This run uses the ASAP7 PDK with modified .lib files. The gates' delay, capacitance and power values were changed, so the results differ from those of the original ASAP7. The other PDK files (.lef, .gds, wire RC) are unchanged.

===== config.mk =====
export PLATFORM = asap7
export DESIGN_NAME = rain_window_ctrl
export DESIGN_NICKNAME = d
export VERILOG_FILES = /design/src/rtl/rain_window_ctrl.sv
export SDC_FILE = /design/constraint.sdc
export NUM_CORES = 1
export LEC_CHECK = 0
export ABC_AREA = 1
export BC_NLDM_LIB_FILES = /design/modified/asap7sc7p5t_AO_RVT_FF_nldm_211120.lib /design/modified/asap7sc7p5t_INVBUF_RVT_FF_nldm_220122.lib /design/modified/asap7sc7p5t_OA_RVT_FF_nldm_211120.lib /design/modified/asap7sc7p5t_SIMPLE_RVT_FF_nldm_211120.lib /design/modified/asap7sc7p5t_SEQ_RVT_FF_nldm_220123.lib
export BUFFER_PORTS_ARGS = -buffer_cell BUFx2_ASAP7_75t_R
export CAP_MARGIN = 5
export CORE_ASPECT_RATIO = 0.5
export CORE_MARGIN = 0.5
export CORE_UTILIZATION = 35
export CORNER = BC
export CTS_BUF_LIST = BUFx16f_ASAP7_75t_R
export DETAILED_ROUTE_END_ITERATION = 10
export PLACE_DENSITY = 0.62
export RECOVER_POWER = 50
export SLEW_MARGIN = 20
export SYNTH_ARGS = -nofsm -noshare
export SYNTH_HDL_FRONTEND = slang
export SYNTH_SLANG_ARGS = --single-unit

===== constraint.sdc =====
# times in ps, capacitances in fF
create_clock -name clk -period 320 [get_ports clk]
set_input_delay 48 -clock clk [delete_from_list [all_inputs] [get_ports clk]]
set_output_delay 48 -clock clk [all_outputs]
set_load 2 [all_outputs]

===== src/rtl/rain_window_ctrl.sv =====
// Window motor controller: closes on rain, reopens after a dry spell only if rain closed it.
// Moore outputs change one edge after the sampled input; no backpressure, inputs are levels.
module rain_window_ctrl #(
    parameter int MOTOR_TIMEOUT = 16,
    parameter int DRY_CYCLES    = 8
) (
    input  logic clk,
    input  logic rst,
    input  logic rain_alarm,
    input  logic manual_open,
    input  logic manual_close,
    input  logic limit_open,
    input  logic limit_closed,
    output logic motor_open,
    output logic motor_close,
    output logic window_closed,
    output logic fault
);
    localparam int RW = $clog2(MOTOR_TIMEOUT) + 1;
    localparam int DW = $clog2(DRY_CYCLES) + 1;
    localparam logic [RW-1:0] RUN_LAST = RW'(MOTOR_TIMEOUT - 1);
    localparam logic [DW-1:0] DRY_LAST = DW'(DRY_CYCLES - 1);

    typedef enum logic [2:0] {
        INIT,
        OPEN,
        CLOSING,
        CLOSED,
        OPENING,
        FAULT
    } state_t;

    state_t        state, state_nxt;
    logic [RW-1:0] run_cnt, run_cnt_nxt;
    logic [DW-1:0] dry_cnt, dry_cnt_nxt;
    logic          auto_flag, auto_flag_nxt;

    logic limits_bad;
    logic run_last;
    logic dry_done;
    logic moving;

    assign limits_bad = limit_open && limit_closed;
    assign run_last   = (run_cnt == RUN_LAST);
    assign dry_done   = (dry_cnt == DRY_LAST) && !rain_alarm && auto_flag;
    assign moving     = (state == CLOSING) || (state == OPENING);

    always_ff @(posedge clk or posedge rst) begin
        if (rst) begin
            state     <= INIT;
            run_cnt   <= '0;
            dry_cnt   <= '0;
            auto_flag <= 1'b0;
        end else begin
            state     <= state_nxt;
            run_cnt   <= run_cnt_nxt;
            dry_cnt   <= dry_cnt_nxt;
            auto_flag <= auto_flag_nxt;
        end
    end

    always_comb begin
        state_nxt     = state;
        auto_flag_nxt = auto_flag;
        // Both limit switches closed means wiring or switch failure; it outranks every other decision.
        if (limits_bad && state != INIT && state != FAULT) begin
            state_nxt = FAULT;
        end else begin
            case (state)
                INIT: begin
                    if (limit_closed) begin
                        state_nxt = CLOSED;
                    end else if (limit_open) begin
                        state_nxt = OPEN;
                    end else begin
                        state_nxt     = CLOSING;
                        auto_flag_nxt = 1'b0;
                    end
                end
                OPEN: begin
                    if (rain_alarm) begin
                        state_nxt     = CLOSING;
                        auto_flag_nxt = 1'b1;
                    end else if (manual_close) begin
                        state_nxt     = CLOSING;
                        auto_flag_nxt = 1'b0;
                    end
                end
                CLOSING: begin
                    if (limit_closed) begin
                        state_nxt = CLOSED;
                    end else if (run_last) begin
                        state_nxt = FAULT;
                    end
                end
                CLOSED: begin
                    if (manual_open && !rain_alarm) begin
                        state_nxt     = OPENING;
                        auto_flag_nxt = 1'b0;
                    end else if (dry_done) begin
                        state_nxt = OPENING;
                    end
                end
                OPENING: begin
                    if (rain_alarm) begin
                        state_nxt     = CLOSING;
                        auto_flag_nxt = 1'b1;
                    end else if (manual_close) begin
                        state_nxt     = CLOSING;
                        auto_flag_nxt = 1'b0;
                    end else if (limit_open) begin
                        state_nxt = OPEN;
                    end else if (run_last) begin
                        state_nxt = FAULT;
                    end
                end
                FAULT: begin
                    state_nxt = FAULT;
                end
                default: begin
                    state_nxt = FAULT;
                end
            endcase
        end
    end

    // Run time restarts on any state change, so a reversal gets a full motor budget.
    always_comb begin
        run_cnt_nxt = '0;
        if (moving && state_nxt == state) begin
            run_cnt_nxt = run_cnt + RW'(1);
        end
    end

    always_comb begin
        dry_cnt_nxt = '0;
        if (state == CLOSED && !rain_alarm) begin
            dry_cnt_nxt = (dry_cnt == DRY_LAST) ? dry_cnt : dry_cnt + DW'(1);
        end
    end

    assign motor_open    = (state == OPENING);
    assign motor_close   = (state == CLOSING);
    assign window_closed = (state == CLOSED);
    assign fault         = (state == FAULT);

endmodule


===== asap7_excerpts/config.mk =====
# Some lines of asap7/config.mk
# The design's config.mk overrides what is set with ?=.
export DONT_USE_CELLS          = *x1p*_ASAP7* *xp*_ASAP7*
export DONT_USE_CELLS          += SDF* ICG*
export MIN_ROUTING_LAYER       ?= M2
export MIN_CLK_ROUTING_LAYER   ?= M4
export MAX_ROUTING_LAYER       ?= M7

===== asap7_excerpts/tech.lef =====
# Some lines of asap7/lef/asap7_tech_1x_201209.lef
LAYER M2
  TYPE ROUTING ;
  DIRECTION HORIZONTAL ;
  WIDTH 0.018 ;
  PITCH 0.045 0.036 ;
END M2
LAYER M3
  TYPE ROUTING ;
  DIRECTION VERTICAL ;
  PITCH 0.036 ;
  WIDTH 0.018 ;
END M3
LAYER M4
  TYPE ROUTING ;
  DIRECTION HORIZONTAL ;
  PITCH 0.048 ;
  WIDTH 0.024 ;
END M4
LAYER M5
  TYPE ROUTING ;
  DIRECTION VERTICAL ;
  PITCH 0.048 ;
  WIDTH 0.024 ;
END M5
LAYER M6
  TYPE ROUTING ;
  DIRECTION HORIZONTAL ;
  PITCH 0.064 ;
  WIDTH 0.032 ;
END M6
LAYER M7
  TYPE ROUTING ;
  DIRECTION VERTICAL ;
  PITCH 0.064 ;
  WIDTH 0.032 ;
  TYPE ROUTING ;
  DIRECTION VERTICAL ;
END M7
# Some lines of asap7/lef/asap7sc7p5t_28_R_1x_220121a.lef
SITE asap7sc7p5t
  CLASS CORE ;
  SIZE 0.054 BY 0.270 ;
END asap7sc7p5t

===== asap7_excerpts/setRC.tcl =====
# Some lines of asap7/setRC.tcl
# kohm/um and fF/um, for estimates until the routed wires are extracted.
set_layer_rc -layer M2 -resistance 4.62311E-02 -capacitance 1.84542E-01
set_layer_rc -layer M3 -resistance 3.63251E-02 -capacitance 1.53955E-01
set_layer_rc -layer M4 -resistance 2.03083E-02 -capacitance 1.89434E-01
set_layer_rc -layer M5 -resistance 1.93005E-02 -capacitance 1.71593E-01
set_layer_rc -layer M6 -resistance 1.18619E-02 -capacitance 1.76146E-01
set_layer_rc -layer M7 -resistance 1.25311E-02 -capacitance 1.47030E-01
set_wire_rc -signal -resistance 3.23151E-02 -capacitance 1.73323E-01
set_wire_rc -clock -resistance 5.13971E-02 -capacitance 1.44549E-01

===== asap7_excerpts/modified/cells.lib =====
/* Modified .lib (not the original ASAP7 values) */
/* Excerpt of the modified library that the flow read. Cells: for some kinds of gate, the type with
   the most total area after synthesis (run 1). It also covers part of the worst setup path after
   synthesis (run 1). Delay tables are given for some arcs of that path, cut to the rows and columns
   near its slews and loads. Where several tables fit an arc's edges, the slowest sets its delay;
   tables that set no delay on this path are left out. The other tables are samples, cut to their
   first index points. Units and nominal conditions, the same in each file, are given once.
   Everything else is left out. */
/* /design/modified/asap7sc7p5t_AO_RVT_FF_nldm_211120.lib (modified) */
library (asap7sc7p5t_AO_RVT_FF_nldm_211120) {
  delay_model : table_lookup;
  capacitive_load_unit (1,ff);
  leakage_power_unit : "1pW";
  time_unit : "1ps";
  voltage_unit : "1V";
  nom_voltage : 0.77;
  lu_table_template (delay_template_7x7_x1) {
    variable_1 : input_net_transition;
    variable_2 : total_output_net_capacitance;
  }
  cell (AOI21x1_ASAP7_75t_R) {
    area : 0.11664;
    leakage_power () {
      value : 97.759;
    }
    pin (Y) {
      direction : output;
      function : "(!A1 * !B) + (!A2 * !B)";
      timing () {
        related_pin : "A1";
        timing_sense : negative_unate;
        timing_type : combinational;
        cell_rise (delay_template_7x7_x1) {
          index_1 ("5, 10, 20");
          index_2 ("0.36, 0.72");
          values ( \
            "7.87794, 9.24577", \
            "9.11902, 10.6396", \
            "10.817, 12.5679" \
          );
        }
      }
    }
    pin (A1) {
      direction : input;
      capacitance : 1.1902;
      rise_capacitance : 1.17435;
      fall_capacitance : 1.1902;
    }
    pin (A2) {
      direction : input;
      capacitance : 1.04618;
      rise_capacitance : 1.04529;
      fall_capacitance : 1.04618;
    }
    pin (B) {
      direction : input;
      capacitance : 1.19196;
      rise_capacitance : 1.19196;
      fall_capacitance : 1.18956;
    }
  }
}
/* /design/modified/asap7sc7p5t_INVBUF_RVT_FF_nldm_220122.lib (modified) */
library (asap7sc7p5t_INVBUF_RVT_FF_nldm_211120) {
  lu_table_template (delay_template_7x7_x1) {
    variable_1 : input_net_transition;
    variable_2 : total_output_net_capacitance;
  }
  cell (BUFx12f_ASAP7_75t_R) {
    area : 0.26244;
    leakage_power () {
      value : 1299.43;
    }
    pin (Y) {
      direction : output;
      function : "A";
      timing () {
        related_pin : "A";
        timing_sense : positive_unate;
        timing_type : combinational;
        cell_rise (delay_template_7x7_x1) {
          index_1 ("20, 40");
          index_2 ("5.76, 11.52");
          values ( \
            "18.934, 21.186", \
            "23.026, 25.3154" \
          );
        }
      }
    }
    pin (A) {
      direction : input;
      capacitance : 2.54971;
      rise_capacitance : 2.54971;
      fall_capacitance : 2.54497;
    }
  }
  cell (INVx1_ASAP7_75t_R) {
    area : 0.04374;
    leakage_power () {
      value : 75.3434;
    }
    pin (Y) {
      direction : output;
      function : "!A";
      timing () {
        related_pin : "A";
        timing_sense : negative_unate;
        timing_type : combinational;
        cell_rise (delay_template_7x7_x1) {
          index_1 ("5, 10, 20");
          index_2 ("0.72, 1.44, 2.88");
          values ( \
            "7.61913, 10.5162, 16.1891", \
            "9.78734, 12.9832, 18.6305", \
            "12.8558, 17.1008, 23.79" \
          );
        }
      }
    }
    pin (A) {
      direction : input;
      capacitance : 0.629019;
      rise_capacitance : 0.628984;
      fall_capacitance : 0.629019;
    }
  }
}
/* /design/modified/asap7sc7p5t_OA_RVT_FF_nldm_211120.lib (modified) */
library (asap7sc7p5t_OA_RVT_FF_nldm_211120) {
  lu_table_template (delay_template_7x7_x1) {
    variable_1 : input_net_transition;
    variable_2 : total_output_net_capacitance;
  }
  cell (OAI21x1_ASAP7_75t_R) {
    area : 0.11664;
    leakage_power () {
      value : 137.362;
    }
    pin (Y) {
      direction : output;
      function : "(!A1 * !A2) + (!B)";
      timing () {
        related_pin : "B";
        timing_sense : negative_unate;
        timing_type : combinational;
        when : "(!A1 * A2)";
        cell_fall (delay_template_7x7_x1) {
          index_1 ("5, 10, 20");
          index_2 ("5.76, 11.52, 23.04");
          values ( \
            "20.5628, 34.7139, 62.9108", \
            "22.3416, 36.5004, 64.6926", \
            "26.0603, 40.162, 68.3752" \
          );
        }
      }
    }
    pin (A1) {
      direction : input;
      capacitance : 1.32595;
      rise_capacitance : 1.32595;
      fall_capacitance : 1.31066;
    }
    pin (A2) {
      direction : input;
      capacitance : 1.15444;
      rise_capacitance : 1.15304;
      fall_capacitance : 1.15444;
    }
    pin (B) {
      direction : input;
      capacitance : 1.47541;
      rise_capacitance : 1.47475;
      fall_capacitance : 1.47541;
    }
  }
}
/* /design/modified/asap7sc7p5t_SIMPLE_RVT_FF_nldm_211120.lib (modified) */
library (asap7sc7p5t_SIMPLE_RVT_FF_nldm_250407) {
  lu_table_template (delay_template_7x7) {
    variable_1 : input_net_transition;
    variable_2 : total_output_net_capacitance;
  }
  power_lut_template (power_template_7x7) {
    variable_1 : input_transition_time;
    variable_2 : total_output_net_capacitance;
  }
  cell (AND3x1_ASAP7_75t_R) {
    area : 0.08748;
    cell_leakage_power : 130.899;
    leakage_power () {
      value : 130.899;
    }
    pin (Y) {
      direction : output;
      function : "(A * B * C)";
      internal_power () {
        related_pin : "C";
        rise_power (power_template_7x7) {
          index_1 ("5, 10");
          index_2 ("0.72, 1.44, 2.88");
          values ( \
            "0.31867, 0.327324, 0.337767", \
            "0.309273, 0.317834, 0.32831" \
          );
        }
      }
    }
    pin (A) {
      direction : input;
      capacitance : 0.783986;
      rise_capacitance : 0.782906;
      fall_capacitance : 0.783986;
    }
    pin (B) {
      direction : input;
      capacitance : 0.734936;
      rise_capacitance : 0.734936;
      fall_capacitance : 0.721531;
    }
    pin (C) {
      direction : input;
      capacitance : 0.7745;
      rise_capacitance : 0.7745;
      fall_capacitance : 0.760174;
    }
  }
  cell (AND3x2_ASAP7_75t_R) {
    area : 0.10206;
    pin (Y) {
      direction : output;
      function : "(A * B * C)";
      timing () {
        related_pin : "C";
        timing_sense : positive_unate;
        timing_type : combinational;
        cell_rise (delay_template_7x7) {
          index_1 ("10, 20, 40");
          index_2 ("2.88, 5.76, 11.52");
          values ( \
            "25.2184, 30.226, 38.8962", \
            "26.5359, 31.5349, 40.2063", \
            "28.6669, 33.7536, 42.505" \
          );
        }
      }
    }
    pin (A) {
      direction : input;
      capacitance : 0.784951;
      rise_capacitance : 0.783918;
      fall_capacitance : 0.784951;
    }
    pin (B) {
      direction : input;
      capacitance : 0.734802;
      rise_capacitance : 0.734802;
      fall_capacitance : 0.72162;
    }
    pin (C) {
      direction : input;
      capacitance : 0.774622;
      rise_capacitance : 0.774622;
      fall_capacitance : 0.760411;
    }
  }
  cell (NAND2x1_ASAP7_75t_R) {
    area : 0.08748;
    cell_leakage_power : 83.246;
    leakage_power () {
      value : 83.246;
    }
    pin (Y) {
      direction : output;
      function : "(!A) + (!B)";
      timing () {
        related_pin : "B";
        timing_sense : negative_unate;
        timing_type : combinational;
        cell_rise (delay_template_7x7) {
          index_1 ("5, 10, 20, 40");
          index_2 ("0.72, 1.44");
          values ( \
            "9.90508, 13.2162", \
            "12.4082, 15.7671", \
            "15.9735, 20.4156", \
            "21.1942, 27.0141" \
          );
        }
      }
    }
    pin (A) {
      direction : input;
      capacitance : 1.14372;
      rise_capacitance : 1.14372;
      fall_capacitance : 1.10803;
    }
    pin (B) {
      direction : input;
      capacitance : 1.14538;
      rise_capacitance : 1.14368;
      fall_capacitance : 1.14538;
    }
  }
  cell (NOR2x1_ASAP7_75t_R) {
    area : 0.08748;
    cell_leakage_power : 113.765;
    leakage_power () {
      value : 113.765;
    }
    pin (Y) {
      direction : output;
      function : "(!A * !B)";
      timing () {
        related_pin : "B";
        timing_sense : negative_unate;
        timing_type : combinational;
        cell_rise (delay_template_7x7) {
          index_1 ("20, 40");
          index_2 ("0.72, 1.44");
          values ( \
            "11.9456, 15.5923", \
            "15.0485, 19.7886" \
          );
        }
      }
      internal_power () {
        related_pin : "B";
        rise_power (power_template_7x7) {
          index_1 ("5, 10, 20");
          index_2 ("0.72, 1.44");
          values ( \
            "0.361322, 0.369672", \
            "0.352038, 0.358963", \
            "0.350397, 0.353911" \
          );
        }
      }
    }
    pin (A) {
      direction : input;
      capacitance : 1.14391;
      rise_capacitance : 1.10539;
      fall_capacitance : 1.14391;
    }
    pin (B) {
      direction : input;
      capacitance : 1.1594;
      rise_capacitance : 1.1594;
      fall_capacitance : 1.15734;
    }
  }
  cell (OR4x1_ASAP7_75t_R) {
    area : 0.10206;
    cell_leakage_power : 125.654;
    leakage_power () {
      value : 125.654;
    }
    pin (Y) {
      direction : output;
      function : "(A) + (B) + (C) + (D)";
      timing () {
        related_pin : "A";
        timing_sense : positive_unate;
        timing_type : combinational;
        cell_rise (delay_template_7x7) {
          index_1 ("5, 10, 20");
          index_2 ("0.72, 1.44");
          values ( \
            "12.1836, 14.6992", \
            "13.9244, 16.4431", \
            "16.3241, 18.8929" \
          );
        }
      }
    }
    pin (A) {
      direction : input;
      capacitance : 0.558391;
      rise_capacitance : 0.558391;
      fall_capacitance : 0.557073;
    }
    pin (B) {
      direction : input;
      capacitance : 0.521598;
      rise_capacitance : 0.511822;
      fall_capacitance : 0.521598;
    }
    pin (C) {
      direction : input;
      capacitance : 0.520484;
      rise_capacitance : 0.509716;
      fall_capacitance : 0.520484;
    }
    pin (D) {
      direction : input;
      capacitance : 0.535877;
      rise_capacitance : 0.52417;
      fall_capacitance : 0.535877;
    }
  }
  cell (TIEHIx1_ASAP7_75t_R) {
    area : 0.04374;
    cell_leakage_power : 1.36646;
    leakage_power () {
      value : 1.36646;
    }
    pin (H) {
      direction : output;
      function : "1";
    }
  }
  cell (XOR2x2_ASAP7_75t_R) {
    area : 0.16038;
    cell_leakage_power : 359.602;
    leakage_power () {
      value : 359.602;
    }
    pin (Y) {
      direction : output;
      function : "(A * !B) + (!A * B)";
      timing () {
        related_pin : "A";
        timing_sense : non_unate;
        timing_type : combinational;
        cell_rise (delay_template_7x7) {
          index_1 ("5, 10");
          index_2 ("1.44, 2.88");
          values ( \
            "39.6658, 44.1051", \
            "42.1854, 46.6318" \
          );
        }
      }
    }
    pin (A) {
      direction : input;
      capacitance : 0.876327;
      rise_capacitance : 0.808473;
      fall_capacitance : 0.876327;
    }
    pin (B) {
      direction : input;
      capacitance : 0.951931;
      rise_capacitance : 0.951931;
      fall_capacitance : 0.946176;
    }
  }
}
/* /design/modified/asap7sc7p5t_SEQ_RVT_FF_nldm_220123.lib (modified) */
library (asap7sc7p5t_SEQ_RVT_FF_nldm_220123) {
  lu_table_template (delay_template_7x7) {
    variable_1 : input_net_transition;
    variable_2 : total_output_net_capacitance;
  }
  power_lut_template (passive_power_template_7x1) {
    variable_1 : input_transition_time;
  }
  cell (DFFASRHQNx1_ASAP7_75t_R) {
    area : 0.37908;
    leakage_power () {
      value : 375.622;
    }
    pin (QN) {
      direction : output;
      function : "IQN";
      timing () {
        related_pin : "CLK";
        timing_sense : non_unate;
        timing_type : rising_edge;
        cell_rise (delay_template_7x7) {
          index_1 ("5, 10, 20");
          index_2 ("0.72, 1.44, 2.88, 5.76");
          values ( \
            "37.6828, 41.2853, 47.2315, 57.1031", \
            "39.2282, 42.841, 48.7901, 58.6596", \
            "41.9901, 45.6034, 51.5519, 61.4245" \
          );
        }
      }
    }
    pin (CLK) {
      direction : input;
      capacitance : 0.407553;
      rise_capacitance : 0.407553;
      fall_capacitance : 0.407396;
      internal_power () {
        when : "(!D * !RESETN * !SETN * !QN)";
        rise_power (passive_power_template_7x1) {
          index_1 ("5, 10, 20");
          values ( \
            "0.18732, 0.18461, 0.181984" \
          );
        }
      }
    }
    pin (D) {
      direction : input;
      capacitance : 0.504977;
      rise_capacitance : 0.504977;
      fall_capacitance : 0.502614;
    }
    pin (RESETN) {
      direction : input;
      capacitance : 0.650356;
      rise_capacitance : 0.650356;
      fall_capacitance : 0.648245;
    }
    pin (SETN) {
      direction : input;
      capacitance : 0.943213;
      rise_capacitance : 0.941309;
      fall_capacitance : 0.943213;
    }
    ff (IQN,IQNN) {
      clear : "!SETN";
      clocked_on : "CLK";
      next_state : "!D";
      preset : "!RESETN";
    }
  }
}

# results with the modified .lib
* Word level (Yosys, flattened, before mapping)
Index checks and enable logic that the tools add are counted.
W data, S select, Z words.
** Storage, ports and cells
- Register bits after elaboration :: 13
- Input bits :: 7
- Output and inout bits :: 4
- Logic and storage cells :: 58
** Cells by class
- Add/sub/neg operators :: 2
- Eq/ne operators :: 14
- Multiplexer cells :: 22
- Bitwise operators :: 1
- Reductions and logical operators :: 15
** Operators with widths (count)
- $mux W3 :: 10
- $pmux W3 S5 :: 1
- $logic_and A1 B1 Y1 :: 8
- $mux W4 :: 2
- $eq A3 B2 Y1 const B :: 2
- $eq A3 B3 Y1 const B :: 2
- $ne A2 B2 Y1 const B :: 3
- $reduce_and A6 Y1 :: 1
- $reduce_bool A3 Y1 :: 2
- $add A5 B1 Y5 const B :: 1
- $eq A5 B4 Y1 const B :: 1
- $mux W1 :: 5
- $mux W5 :: 1
- $add A4 B1 Y4 const B :: 1
- $eq A4 B3 Y1 const B :: 1
- $mux W2 :: 2
- $eq A3 B1 Y1 const B :: 1
- $eq A3 B3 Y1 :: 1
- $logic_not A3 Y1 :: 1
- $ne A3 B1 Y1 const B :: 1
- $ne A3 B3 Y1 const B :: 1
- $pmux W1 S3 :: 1
- $ne A2 B1 Y1 const B :: 1
- $reduce_or A2 Y1 :: 1
- 3 further kinds :: 3

* Depth between registers and ports, before layout
Gate-level depths: netlist (run 1).
- Depth after elaboration :: 10
- Gate-level depth with buffers :: 10
- Gate-level depth less buffers :: 8

* Worst setup path before layout (run 1)
No wires, ideal clock.
- Kind :: reg-to-reg
- Start point :: register state[1]
- End point :: register run_cnt[0]
- Setup time :: 15.9 ps
- Arrival time :: 213.8 ps
- Required time :: 304.1 ps
- Setup slack :: 90.3 ps
- Cell stages (with the launch flop) :: 9
- Path buffers :: 1
- Path through :: DFFASRHQNx1 BUFx12f AND3x2 NOR2x2 NAND2x1 AND2x2 AND4x1 OAI21x1 NOR2x1
** On the way
- Word-level cells in the longest chain between the ends :: 9
** RTL lines
- from (decl) :: RTL line 33 : state_t state, state_nxt;
- from (signal assigned) :: RTL line 55 : state <= state_nxt;
- $mux W3 :: RTL line 92, 113
- $mux W3 :: RTL line 111 : end else if (limit_open) begin
- $mux W3 :: RTL line 108 : end else if (manual_close) begin
- $mux W3 :: RTL line 105 : if (rain_alarm) begin
- $pmux W3 S5 :: RTL line 69 : case (state)
- $mux W3 :: RTL line 66 : if (limits_bad && state != INIT && state != FAULT) begin
- $eq A3 B3 Y1 :: RTL line 130 : if (moving && state_nxt == state) begin
- $logic_and A1 B1 Y1 (*) :: RTL line 130
- $mux W5 (*) :: RTL line 130
- via run_cnt_nxt[0] :: RTL line 34 : logic [RW-1:0] run_cnt, run_cnt_nxt;
- to (signal assigned) :: RTL line 56 : run_cnt <= run_cnt_nxt;
- to (decl) :: RTL line 34
Mark *: on every way through the listed nets, which the timed path passes. The rest lies on a longest branch.
A chain may end at the register's enable or synchronous reset.

* Worst setup path after layout (run 1)
- Start point :: register state[1]
- End point :: register run_cnt[4]
Same word-level chain as after synthesis.

* The excerpt's cells in the synthesized netlist (run 1)
** Instances and area
- DFFASRHQNx1 :: count 13, area of all instances 4.928 sq um
- NOR2x1 :: count 16, area of all instances 1.400 sq um
- AND3x1 :: count 13, area of all instances 1.137 sq um
- OAI21x1 :: count 7, area of all instances 0.816 sq um
- INVx1 :: count 16, area of all instances 0.700 sq um
- NAND2x1 :: count 7, area of all instances 0.612 sq um
- BUFx12f :: count 2, area of all instances 0.525 sq um
- AOI21x1 :: count 3, area of all instances 0.350 sq um
- XOR2x2 :: count 2, area of all instances 0.321 sq um
- AND3x2 :: count 2, area of all instances 0.204 sq um
- OR4x1 :: count 1, area of all instances 0.102 sq um
- TIEHIx1 :: count 1, area of all instances 0.044 sq um
- types not in the excerpt (15) :: count 34, area of all instances 3.791 sq um
- all cells :: count 117, area of all instances 14.930 sq um

* Cell delays on the worst setup path before layout (run 1)
No wires, ideal clock.
** Start of the path
- Kind :: reg-to-reg
- Clock arrival at the launching flip-flop :: 0.0 ps
** Arc by arc
- DFFASRHQNx1 :: timing arc CLK to QN, transitions rise to rise, slew at the input 0.0 ps, fanout 1, output load 2.55 fF, cell delay 44.3 ps
- BUFx12f :: timing arc A to Y, transitions rise to rise, slew at the input 25.9 ps, fanout 10, output load 11.27 fF, cell delay 22.3 ps
- AND3x2 :: timing arc C to Y, transitions rise to rise, slew at the input 12.9 ps, fanout 4, output load 5.07 fF, cell delay 29.4 ps
- NOR2x2 :: timing arc B to Y, transitions rise to fall, slew at the input 21.7 ps, fanout 2, output load 1.77 fF, cell delay 12.8 ps
- NAND2x1 :: timing arc B to Y, transitions fall to rise, slew at the input 17.5 ps, fanout 2, output load 1.37 fF, cell delay 18.9 ps
- AND2x2 :: timing arc B to Y, transitions rise to rise, slew at the input 21.7 ps, fanout 3, output load 2.93 fF, cell delay 22.2 ps
- AND4x1 :: timing arc C to Y, transitions rise to rise, slew at the input 13.4 ps, fanout 1, output load 1.47 fF, cell delay 26.2 ps
- OAI21x1 :: timing arc B to Y, transitions rise to fall, slew at the input 15.4 ps, fanout 5, output load 5.79 fF, cell delay 24.4 ps
- NOR2x1 :: timing arc B to Y, transitions fall to rise, slew at the input 37.8 ps, fanout 1, output load 0.50 fF, cell delay 13.3 ps
** End of the path
- Arrival time :: 213.8 ps
- Required time :: 304.1 ps
- Setup slack :: 90.3 ps

# results with the modified .lib
==> results of run 1 <==
## worst reg2reg max path: stages (launching register included)
cell and delay (ps):
DFFASRHQNx1 76, AND3x2 38, NOR2x2 14, NAND2x1 20, AND2x2 23, AND4x1 27, OAI21x1 27, NOR2x1 16
## final timing paths
path,endpoint,from,depth (start not counted)
setup / recovery,run_cnt[4],state[1],7
hold / removal,run_cnt[0],rst,2
setup reg to reg,run_cnt[4],state[1],7
hold reg to reg,dry_cnt[0],dry_cnt[0],1
max in group asynchronous,auto_flag,rst,2
min in group clk,dry_cnt[0],dry_cnt[0],1
## flip-flops by register name, indices dropped and copies added (netlist names)
register,flops
auto_flag,1
dry_cnt,4
run_cnt,5
state,3
## area by class of cell
cell class / count / share of cell area
clock inverter: 1 / 0.002527
tie: 13 / 0.03286
multi-input combinational: 78 / 0.4650
tap: 32 / 0.05392
inverter: 21 / 0.06318
clock buffer: 3 / 0.05560
timing repair buffer: 10 / 0.04212
sequential: 13 / 0.2848
## power groups by stage
stage	combinational (mW)	clock, mW	sequential [mW]
6_report	0.160	0.0782	0.0645
4_1_cts	0.160	0.0789	0.0648
5_1_grt	0.167	0.0808	0.0663
3_5_place_dp	0.160	0	0.0652
3_3_place_gp	0.161	0	0.0647
2_1_floorplan	0.182	0	0.0427
## synthesized netlist by cell type (all sizes together) (2+ instances only)
cell type  count  area share
OA21           6       0.041
OA211          2       0.016
AND3          16        0.10
INV           21       0.073
AND2           6       0.035
OAI21          7       0.055
NOR2          18        0.11
AO21           3       0.018
AND4           2       0.014
XOR2           2       0.021
BUF            4       0.055
DFFASRHQN     13        0.33
NAND2          9       0.061
AOI21          3       0.023
## cell families (layout without fill, tap and decap cells)
logic type / Yosys count / count (layout) / share of synthesized area
other cells: 1 / 13 / 0.002930
flops: 13 / 13 / 0.3301
xor+xnor: 3 / 3 / 0.03223
buf+inv: 25 / 35 / 0.1279
compound gates: 21 / 21 / 0.1523
simple gates: 54 / 54 / 0.3545
## stage by stage
stage                     std cells    util  setup slack [ps]  power, mW
after floorplan                 129       -             90.29     0.2244
after CTS                       171  0.4364             64.63     0.3040
after global routing            171  0.4364             58.23     0.3143
after detailed placement        167  0.4110             63.34     0.2252
after global placement          167  0.4110             63.11     0.2256
final                           171  0.4364             64.57     0.3023
## per-layer routing
layer	part of all wire	vias to the layer above	global-route usage	wire length (um)
M5	0.022	0	0.01164	5
M7	0	-	0	0
M1	-	402	-	-
M2	0.46	529	0.1335	106
M4	0.074	10	0.02050	17
M6	0	0	0	0
M3	0.44	42	0.09650	100
==> results by group, run 1 <==
Global routing
  • Wire length of the first global-routing pass: 369 um
  • Remaining Overflow, GRT: 0
  • Number of global-route vias before repair: 835
  • GRT Total Usage: 0.05371
  • Largest net degree at the start of global routing: 14

Die
  • Area of the core: 39.66 um^2
  • Die H: 5.618 um
  • Die X: 10.24 um
  • Die area: 57.51 um^2
  • Top Ports: 11
  • Initial core utilization: 0.3765
  • Row cnt: 16

STA
  • WHS: 42.04 ps
  • Fmax achieved: 3915 MHz
  • Layout Skew: 0.9902 ps
  • RSZ-0062 raised after global routing: false
  • Fin. Hold Viols: 0
  • Slew Limit Fails: 0
  • Measured slew at the worst slew-check pin: 100.8 ps
  • Endpoints failing setup: 0
  • Tcrit/Tclk final: 0.7982
  • Setup tns final: 0 ps
  • Relative slew slack: 0.6849
  • Post-layout min period: 255.4 ps

Layout
  • Fin area: 17.31 um^2
  • Sequential Area: 4.928 um^2
  • N_diodes: 0
  • Area growth syn-to-layout: 15.92%
  • Share of cells above drive strength 1: 0.3022
  • Fill cell count: 202
  • Commonest cells after routing, fill and taps aside: INVx1, NOR2x1, AND3x1, DFFASRHQNx1, TIEHIx1
  • Most common cell after layout, fill and taps aside: INVx1
  • Nets: 147
  • Multi-input logic area: 8.048 um^2

CTS
  • Post-cts sizing count: 0
  • CTS root buf: BUFx16f
  • CTS tree: built
  • Cts bufs inserted: 3
  • Post-CTS Setup Inserts: 0
  • Clock sinks: 13
  • Clock Latency Late Sink: 33 ps
  • Worst-path clk slew: 8 ps
  • Hold buffers post-CTS: 0
  • Max clock buf depth: 2
  • CTS H-tree lvls: 1

Worst hold path
  • Worst hold path type: input port to async pin

Power
  • Switching part of the total: 0.5010
  • Clk network pwr share: 0.259
  • Int Pwr: 150.8 uW
  • Comb pwr share: 0.528
  • Leak: 18.57 nW
  • Pwr/cell area: 17470 mW/mm^2
  • Sw Pwr: 151.4 uW
  • Sequential share of power: 0.213
  • Maximum vdd ir drop: 3.652 mV

Route
  • DRT iter0 DRCs: 21
  • Via density: 5.749
  • DR WL/cell: 1.339 um
  • Routed wire length: 229 um
  • Pre-Repair DR Iteration Count: 3
  • Residual DRC count: 0
  • Antenna-violating nets left: 0
  • DR vias: 983

Synthesis
  • Post-Syn Area per Cell: 0.1276 um^2
  • Post-synth ARST share: 1.000
  • Synth Flop Type: DFFASRHQNx1
  • Seq/Total Area, Yosys: 0.3301
  • Yosys warns: 1
  • Flops & latches, synth: 13
  • Distinct cell type count after synthesis: 27
  • Synth Cell Area: 14.93 um^2
  • Cells after Synth: 117

Setup path
  • Req. time, crit path: 338 ps
  • Crit-path max FO: 10
  • Crit-path max cell delay: 76 ps
  • R2R setup slack: 65 ps
  • Worst-path cell chain: AND3x2 > NOR2x2 > NAND2x1 > AND2x2 > AND4x1 > OAI21x1 > NOR2x1
  • Crit Path Category: register to register
  • Critical path capture point type: register
  • Critical path's slowest cell: DFFASRHQNx1
  • WP buf/inv: 0
  • Critical Path AT: 274 ps
  • Top Family by Delay on Critical Path: simple AND/OR/NAND/NOR gates
  • CP Launch Type: register

Outcome
  • Status: complete, no violations

Placement
  • Post-Place Cell Area: 16.30 um^2
  • GP Congestion: 0.5361
  • Buffers added on ports: 10
  • Post-DP HPWL: 185.7 um

Job
  • Max-cap violations: 0
Note: power is estimated with default switching activity, not from simulation.
==> inputs of run 2 (changes only) <==
--- a/config.mk
+++ b/config.mk
@@ -5,7 +5,7 @@
 export SDC_FILE = /design/constraint.sdc
 export NUM_CORES = 1
 export LEC_CHECK = 0
-export ABC_AREA = 1
+export ABC_AREA = 0
 export BC_NLDM_LIB_FILES = /design/modified/asap7sc7p5t_AO_RVT_FF_nldm_211120.lib /design/modified/asap7sc7p5t_INVBUF_RVT_FF_nldm_220122.lib /design/modified/asap7sc7p5t_OA_RVT_FF_nldm_211120.lib /design/modified/asap7sc7p5t_SIMPLE_RVT_FF_nldm_211120.lib /design/modified/asap7sc7p5t_SEQ_RVT_FF_nldm_220123.lib
 export BUFFER_PORTS_ARGS = -buffer_cell BUFx2_ASAP7_75t_R
 export CAP_MARGIN = 5
==> constraint.sdc (replaced) <==
# times in ps, capacitances in fF
create_clock -name clk -period 248 [get_ports clk]
set_input_delay 37.2 -clock clk [delete_from_list [all_inputs] [get_ports clk]]
set_output_delay 37.2 -clock clk [all_outputs]
set_load 2 [all_outputs]
# results with the modified .lib
==> run 2 against run 1 <==
Worst setup slack got worse by 54 ps. Sequential share of layout area shrank 1.0 points. Critical path depth is 1 lower. Non-clock buffer count up 8. Global-route usage grew 1.2 points. Combinational power decreased by 93%.
==> results by group, run 2 <==
Synthesis
  • Synth top area cells: DFFASRHQNx1, OA21x2, OA211x2, OAI21x1, BUFx12f
  • Flops & latches, synth: 13 (unchanged)
  • Yosys warns: 1 (unchanged)
  • Post-synth ARST share: 1.000 (unchanged)
  • Post-Syn Area per Cell: 0.1411 um^2 (+11%)
  • Share of the synthesized area in the top cell type: 0.3294 (-0.0006434)
  • Most common cell in the netlist: DFFASRHQNx1
  • Synth Cell Area: 14.96 um^2 (+0.19%)
  • Yosys top cell by area: DFFASRHQNx1
  • Seq/Total Area, Yosys: 0.3294 (-0.0006434)
  • Synth Flop Type: DFFASRHQNx1
  • Distinct cell type count after synthesis: 37 (+37%)
  • Top cells by count, synth: DFFASRHQNx1, INVx1, OA21x2
  • Cells after Synth: 106 (-9.4%)

Setup path
  • Critical path's slowest cell: DFFASRHQNx1
  • Crit Path Category: register to register
  • R2r endpoint: run_cnt[2]
  • Crit-path max cell delay: 66 ps (-10 ps)
  • Critical Path Source: state[0]
  • Crit-path max FO: 8 (-2)
  • Critical path capture point type: register
  • WP buf/inv: 2 (+2)
  • Stages on worst setup path: 6 (-1)
  • Worst-path cell chain: INVx3 > BUFx3 > AND4x1 > AO222x2 > AND3x4 > OA21x2
  • CP Launch Type: register
  • R2R setup slack: 10 ps (-54 ps)
  • Top Family by Delay on Critical Path: flip-flops
  • R2R depth: 6 (-1)
  • Critical Path AT: 256 ps (-18 ps)
  • Req. time, crit path: 267 ps (-72 ps)
  • RR Startpoint: state[0]
  • Worst Setup EP: run_cnt[2]

Route
  • Via density: 6.533 (+14%)
  • M2 WL: 121 um (+14%)
  • Pre-Repair DR Iteration Count: 2 (-1)
  • DRT iter0 DRCs: 40 (+90%)
  • DR WL/cell: 1.653 um (+23%)
  • Residual DRC count: 0 (unchanged)
  • Antenna-violating nets left: 0 (unchanged)
  • M3 wire len: 129 um (+29%)
  • Routed wire length: 276 um (+21%)
  • DR vias: 1091 (+11%)
  • M4 wire length: 17 um (unchanged)

Layout
  • Nets: 143 (-2.7%)
  • Share of cells above drive strength 1: 0.4222 (+0.1201)
  • Reg with most FFs: run_cnt
  • Commonest cells after routing, fill and taps aside: DFFASRHQNx1, TIEHIx1, INVx1, OA21x2, BUFx2
  • N_diodes: 0 (unchanged)
  • Top Registers: run_cnt: 5 flops, dry_cnt: 4 flops, state: 3 flops
  • Area growth syn-to-layout: 20.08%
  • Max reg flops: 5 (unchanged)

Placement
  • GP Congestion: 0.5632 (+5.1%)
  • Buffers added on ports: 10 (unchanged)
  • Post-DP HPWL: 205.3 um (+11%)
  • Setup WS pre-CTS: 17.41 ps (-45.93 ps)

STA
  • Fin. Hold Viols: 0 (unchanged)
  • RSZ-0062 raised after global routing: false
  • Worst setup slack after layout: 10.32 ps (-54.24 ps)
  • Tcrit/Tclk final: 0.9584 (+0.1601)
  • Setup tns final: 0 ps (unchanged)
  • Layout Skew: 1.360 ps (+0.3697 ps)
  • Post-layout min period: 237.7 ps (-17.76 ps)
  • Measured slew at the worst slew-check pin: 111.3 ps (+10.42 ps)
  • Endpoints failing setup: 0 (unchanged)
  • Slew Limit Fails: 0 (unchanged)
  • Fmax achieved: 4207 MHz (+7.5%)
  • Relative slew slack: 0.6523 (-0.03257)

Worst hold path
  • Worst hold path type: input port to async pin

Global routing
  • Remaining Overflow, GRT: 0 (unchanged)
  • Number of global-route vias before repair: 1013 (+21%)
  • Largest net degree at the start of global routing: 14 (unchanged)
  • GRT Total Usage: 0.06613 (+0.01241)
  • Wire length of the first global-routing pass: 454 um (+23%)

CTS
  • CTS H-tree lvls: 1 (unchanged)
  • CTS tree: built
  • Max clock buf depth: 2 (unchanged)
  • Post-cts sizing count: 0 (unchanged)
  • Cts bufs inserted: 3 (unchanged)
  • Hold buffers post-CTS: 0 (unchanged)
  • Post-CTS Setup Inserts: 0 (unchanged)
  • Worst-path clk slew: 8 ps (about the same)
  • Clock Latency Late Sink: 33 ps (about the same)
  • Clock sinks: 13 (unchanged)
  • CTS root buf: BUFx16f

Die
  • Die area: 57.61 um^2 (+0.18%)
  • Die X: 10.25 um (about the same)
  • Row cnt: 16 (unchanged)
  • Die H: 5.623 um (about the same)
  • Initial core utilization: 0.3772 (+0.0007313)
  • Area of the core: 39.66 um^2 (unchanged)
  • Top Ports: 11 (unchanged)

Job
  • Max-cap violations: 0 (unchanged)

Power
  • Pwr/cell area: 7817 mW/mm^2 (-55%)
  • Leak: 22.18 nW (+19%)
  • Maximum vdd ir drop: 3.485 mV (-4.6%)

Outcome
  • Status: complete, no violations
[run 2: cell types whose count changed after synthesis, sizes merged, moves of 3 or more]
| cell | before | now |
|---|---|---|
| NAND2 | 9 | 4 |
| OR3 | 0 | 8 |
| OA21 | 6 | 10 |
| NOR2 | 18 | 4 |
| AND4 | 2 | 6 |
| INV | 21 | 14 |
| AND3 | 16 | 5 |
| OA211 | 2 | 5 |
[run 2: cell type report]
cell class | count | area (um^2)
fillers | 209 | 21.70
clock buffers | 3 | 0.9623
multi-input cells | 73 | 8.267
inverters | 14 | 0.8311
repair buffers | 18 | 1.429
tie cells | 13 | 0.5686
flip-flops and latches | 13 | 4.928
well taps | 32 | 0.9331
clock inverters | 1 | 0.04374
[run 2: worst register-to-register path: stages, from the launching register on]
cell and delay [ps]:
DFFASRHQNx1 66, INVx3 16, BUFx3 22, AND4x1 35, AO222x2 38, AND3x4 26
OA21x2 20
[run 2: logic make-up after synthesis]
logic type      after synthesis  share of synthesized area
simple gates                 40                     0.2807
compound gates               29                     0.2300
buf+inv                      19                     0.1140
flops                        13                     0.3294
xor+xnor                      4                    0.04288
other cells                   1                   0.002924
[run 2: layer usage]
layer,track usage,vias up,part of all wire
M2,0.1553,616,0.44
M7,0,-,0
M1,-,421,-
M6,0,0,0
M5,0.02078,0,0.025
M4,0.02416,9,0.062
M3,0.1223,45,0.47
[run 2: metrics by stage]
step           hold slack (ps)  area (um^2)  instances  utilization  total power [mW]
2_1_floorplan            42.04        15.48        118            -           0.03421
3_3_place_gp             46.29        16.97        163       0.4279           0.03849
3_5_place_dp             46.39        16.97        163       0.4279           0.03850
4_1_cts                  34.25        17.98        167       0.4533            0.1413
5_1_grt                  37.86        17.96        167       0.4529            0.1447
6_report                 34.83        17.96        167       0.4529            0.1404
[run 2: report_power, final]
group / internal (mW) / leakage [nW] / switching, mW / total (mW)
combinational: 0.00282 / 17.0 / 0.00816 / 0.0110
sequential: 0.0272 / 2.72 / 0 / 0.0272
clock: 0.0677 / 2.47 / 0.0345 / 0.102
total: 0.0978 / 22.2 / 0.0426 / 0.140
[run 2: worst min-delay path by stage]
stage	end	slack, ps	cells past startpoint
final	state[0]	35	2
after global routing	dry_cnt[3]	38	2
after CTS	dry_cnt[3]	34	2
after detailed placement	auto_flag	46	1
after global placement	auto_flag	46	1
after floorplan	auto_flag	42	1
==> inputs of run 3 (changes only) <==
--- a/config.mk
+++ b/config.mk
@@ -15,7 +15,7 @@
 export CORNER = BC
 export CTS_BUF_LIST = BUFx16f_ASAP7_75t_R
 export DETAILED_ROUTE_END_ITERATION = 10
-export PLACE_DENSITY = 0.62
+export PLACE_DENSITY = 0.65
 export RECOVER_POWER = 50
 export SLEW_MARGIN = 20
 export SYNTH_ARGS = -nofsm -noshare
==> constraint.sdc (replaced) <==
# times in ps, capacitances in fF
create_clock -name clk -period 248 [get_ports clk]
set_input_delay 37.2 -clock clk [delete_from_list [all_inputs] [get_ports clk]]
set_output_delay 37.2 -clock clk [all_outputs]
set_load 1 [all_outputs]
# results with the modified .lib
==> run 3 against run 2 <==
Clock-buffer cell count is the same. Register-to-register slack barely moved. Sequential share of layout area up 0.089 points. Non-clock buffer count decreased by 1. Sequential power hardly changed. Fmax increased by 0.48%.
==> results by group, run 3 (synthesis gave the netlist of run 2 again) <==
Outcome
  • Status: complete, no violations

CTS
  • CTS H-tree lvls: 1 (unchanged)
  • CTS tree: built
  • Hold buffers post-CTS: 0 (unchanged)
  • Worst-path clk slew: 8 ps (about the same)
  • Clock Latency Late Sink: 33 ps (about the same)
  • Post-CTS Setup Inserts: 0 (unchanged)
  • Cts bufs inserted: 3 (unchanged)
  • Max clock buf depth: 2 (unchanged)
  • Post-cts sizing count: 0 (unchanged)
  • Clock sinks: 13 (unchanged)
  • CTS root buf: BUFx16f

Layout
  • Top Registers: run_cnt: 5 flops, dry_cnt: 4 flops, state: 3 flops
  • Area growth syn-to-layout: 19.69%
  • Nets: 142 (-0.70%)
  • Final cell count without fillers: 166 (-0.60%)
  • Reg with most FFs: run_cnt
  • Fill cell count: 203 (-2.9%)
  • Post-Route Utilization: 0.4515 (-0.001470)
  • N_diodes: 0 (unchanged)
  • Commonest cells after routing, fill and taps aside: DFFASRHQNx1, TIEHIx1, INVx1, OA21x2, BUFx2
  • Share of cells above drive strength 1: 0.4328 (+0.01061)
  • Max reg flops: 5 (unchanged)

Setup path
  • RR Startpoint: state[0]
  • Crit-path max FO: 8 (unchanged)
  • R2R setup slack: 11 ps (about the same)
  • Critical Path AT: 255 ps (about the same)
  • Crit Path Category: register to register
  • Critical Path Source: state[0]
  • CP Launch Type: register
  • Critical path capture point type: register
  • Req. time, crit path: 267 ps (about the same)

Die
  • Die H: 5.623 um (unchanged)
  • Top Ports: 11 (unchanged)
  • Die X: 10.25 um (unchanged)
  • Die area: 57.61 um^2 (unchanged)
  • Initial core utilization: 0.3772 (unchanged)
  • Area of the core: 39.66 um^2 (unchanged)
  • Row cnt: 16 (unchanged)

Global routing
  • Remaining Overflow, GRT: 0 (unchanged)
  • Wire length of the first global-routing pass: 459 um (+1.1%)
  • Number of global-route vias before repair: 993 (-2.0%)
  • GRT Total Usage: 0.06761 (+0.001484)
  • Largest net degree at the start of global routing: 14 (unchanged)

Placement
  • Setup WS pre-CTS: 16.80 ps (-0.6134 ps)
  • GP Congestion: 0.5366 (-4.7%)
  • Buffers added on ports: 10 (unchanged)
  • Placed cells: 162 (-0.61%)
  • Post-DP HPWL: 208.2 um (+1.4%)

Route
  • Antenna-violating nets left: 0 (unchanged)
  • Pre-Repair DR Iteration Count: 2 (unchanged)
  • DR vias: 1134 (+3.9%)
  • DR WL/cell: 1.645 um (-0.49%)
  • DRT iter0 DRCs: 19 (-53%)
  • Residual DRC count: 0 (unchanged)
  • Routed wire length: 273 um (-1.1%)
  • Via density: 6.831 (+4.6%)

STA
  • RSZ-0062 raised after global routing: false
  • Endpoints failing setup: 0 (unchanged)
  • Tcrit/Tclk final: 0.9538 (-0.004546)
  • Slew Limit Fails: 0 (unchanged)
  • Worst setup slack after layout: 11.45 ps (+1.127 ps)
  • Relative slew slack: 0.6628 (+0.01044)
  • Post-layout min period: 236.6 ps (-1.127 ps)
  • Layout Skew: 1.494 ps (+0.1337 ps)
  • Measured slew at the worst slew-check pin: 107.9 ps (-3.341 ps)
  • Fmax achieved: 4227 MHz (+0.48%)
  • Setup tns final: 0 ps (unchanged)
  • Fin. Hold Viols: 0 (unchanged)

Power
  • Pwr/cell area: 7910 mW/mm^2 (+1.2%)
  • Sequential share of power: 0.192 (-0.002)
  • Comb pwr share: 0.077 (about the same)
  • Maximum vdd ir drop: 2.356 mV (-32%)
  • Leak: 21.87 nW (-1.4%)
  • Sw Pwr: 43.55 uW (+2.2%)
  • Switching part of the total: 0.3075 (+0.003929)
  • Total power: 141.6 uW (+0.86%)
  • Int Pwr: 98.04 uW (+0.29%)
  • Clk network pwr share: 0.731 (+0.003)

Worst hold path
  • Worst hold path type: input port to async pin

Job
  • Max-cap violations: 0 (unchanged)
## run 3: power groups by stage
stage,Sequential (mW),Combinational [mW],Clock (mW)
after floorplan,0.0277,0.00652,0
after global placement,0.0277,0.0109,0
after detailed placement,0.0277,0.0108,0
after CTS,0.0272,0.0109,0.105
after global routing,0.0272,0.0118,0.108
final,0.0272,0.0109,0.103
## run 3: path summary, 6_finish.rpt
kind | endpoint | depth (start not counted)
setup reg to reg | run_cnt[1] | 5
max in group asynchronous | state[2] | 2
min in group clk | auto_flag | 4
hold / removal | dry_cnt[2] | 2
setup / recovery | run_cnt[1] | 5
hold reg to reg | auto_flag | 1
## run 3: worst max-delay path, cell delays in order, from the launching register on
cell and delay, ps:
DFFASRHQNx1 66, OA211x2 54, OAI21x1 16, OA211x2 39
AND4x1 26, OA21x2 20
## run 3: metal layers
layer,wire length (um),up-vias,global-route usage
M1,-,419,-
M2,112,634,0.1667
M3,124,71,0.1223
M4,30,10,0.02269
M5,5,0,0.01746
M6,0,0,0
M7,0,-,0
## run 3: metrics by stage
step | area [um^2] | hold WS, ps
after floorplan | 15.48 | 42.04
after global placement | 16.88 | 45.94
after detailed placement | 16.88 | 45.86
after CTS | 17.90 | 34.63
after global routing | 17.90 | 39.00
final | 17.90 | 32.97
## run 3: layout make-up
cell class	count	area, um^2	area share
flip-flops and latches	13	4.928	0.2752
multi-input cells	73	8.281	0.4625
well taps	32	0.9331	0.05212
clock inverters	1	0.05832	0.003257
repair buffers	17	1.341	0.07492
inverters	14	0.8311	0.04642
clock buffers	3	0.9623	0.05375
tie cells	13	0.5686	0.03176
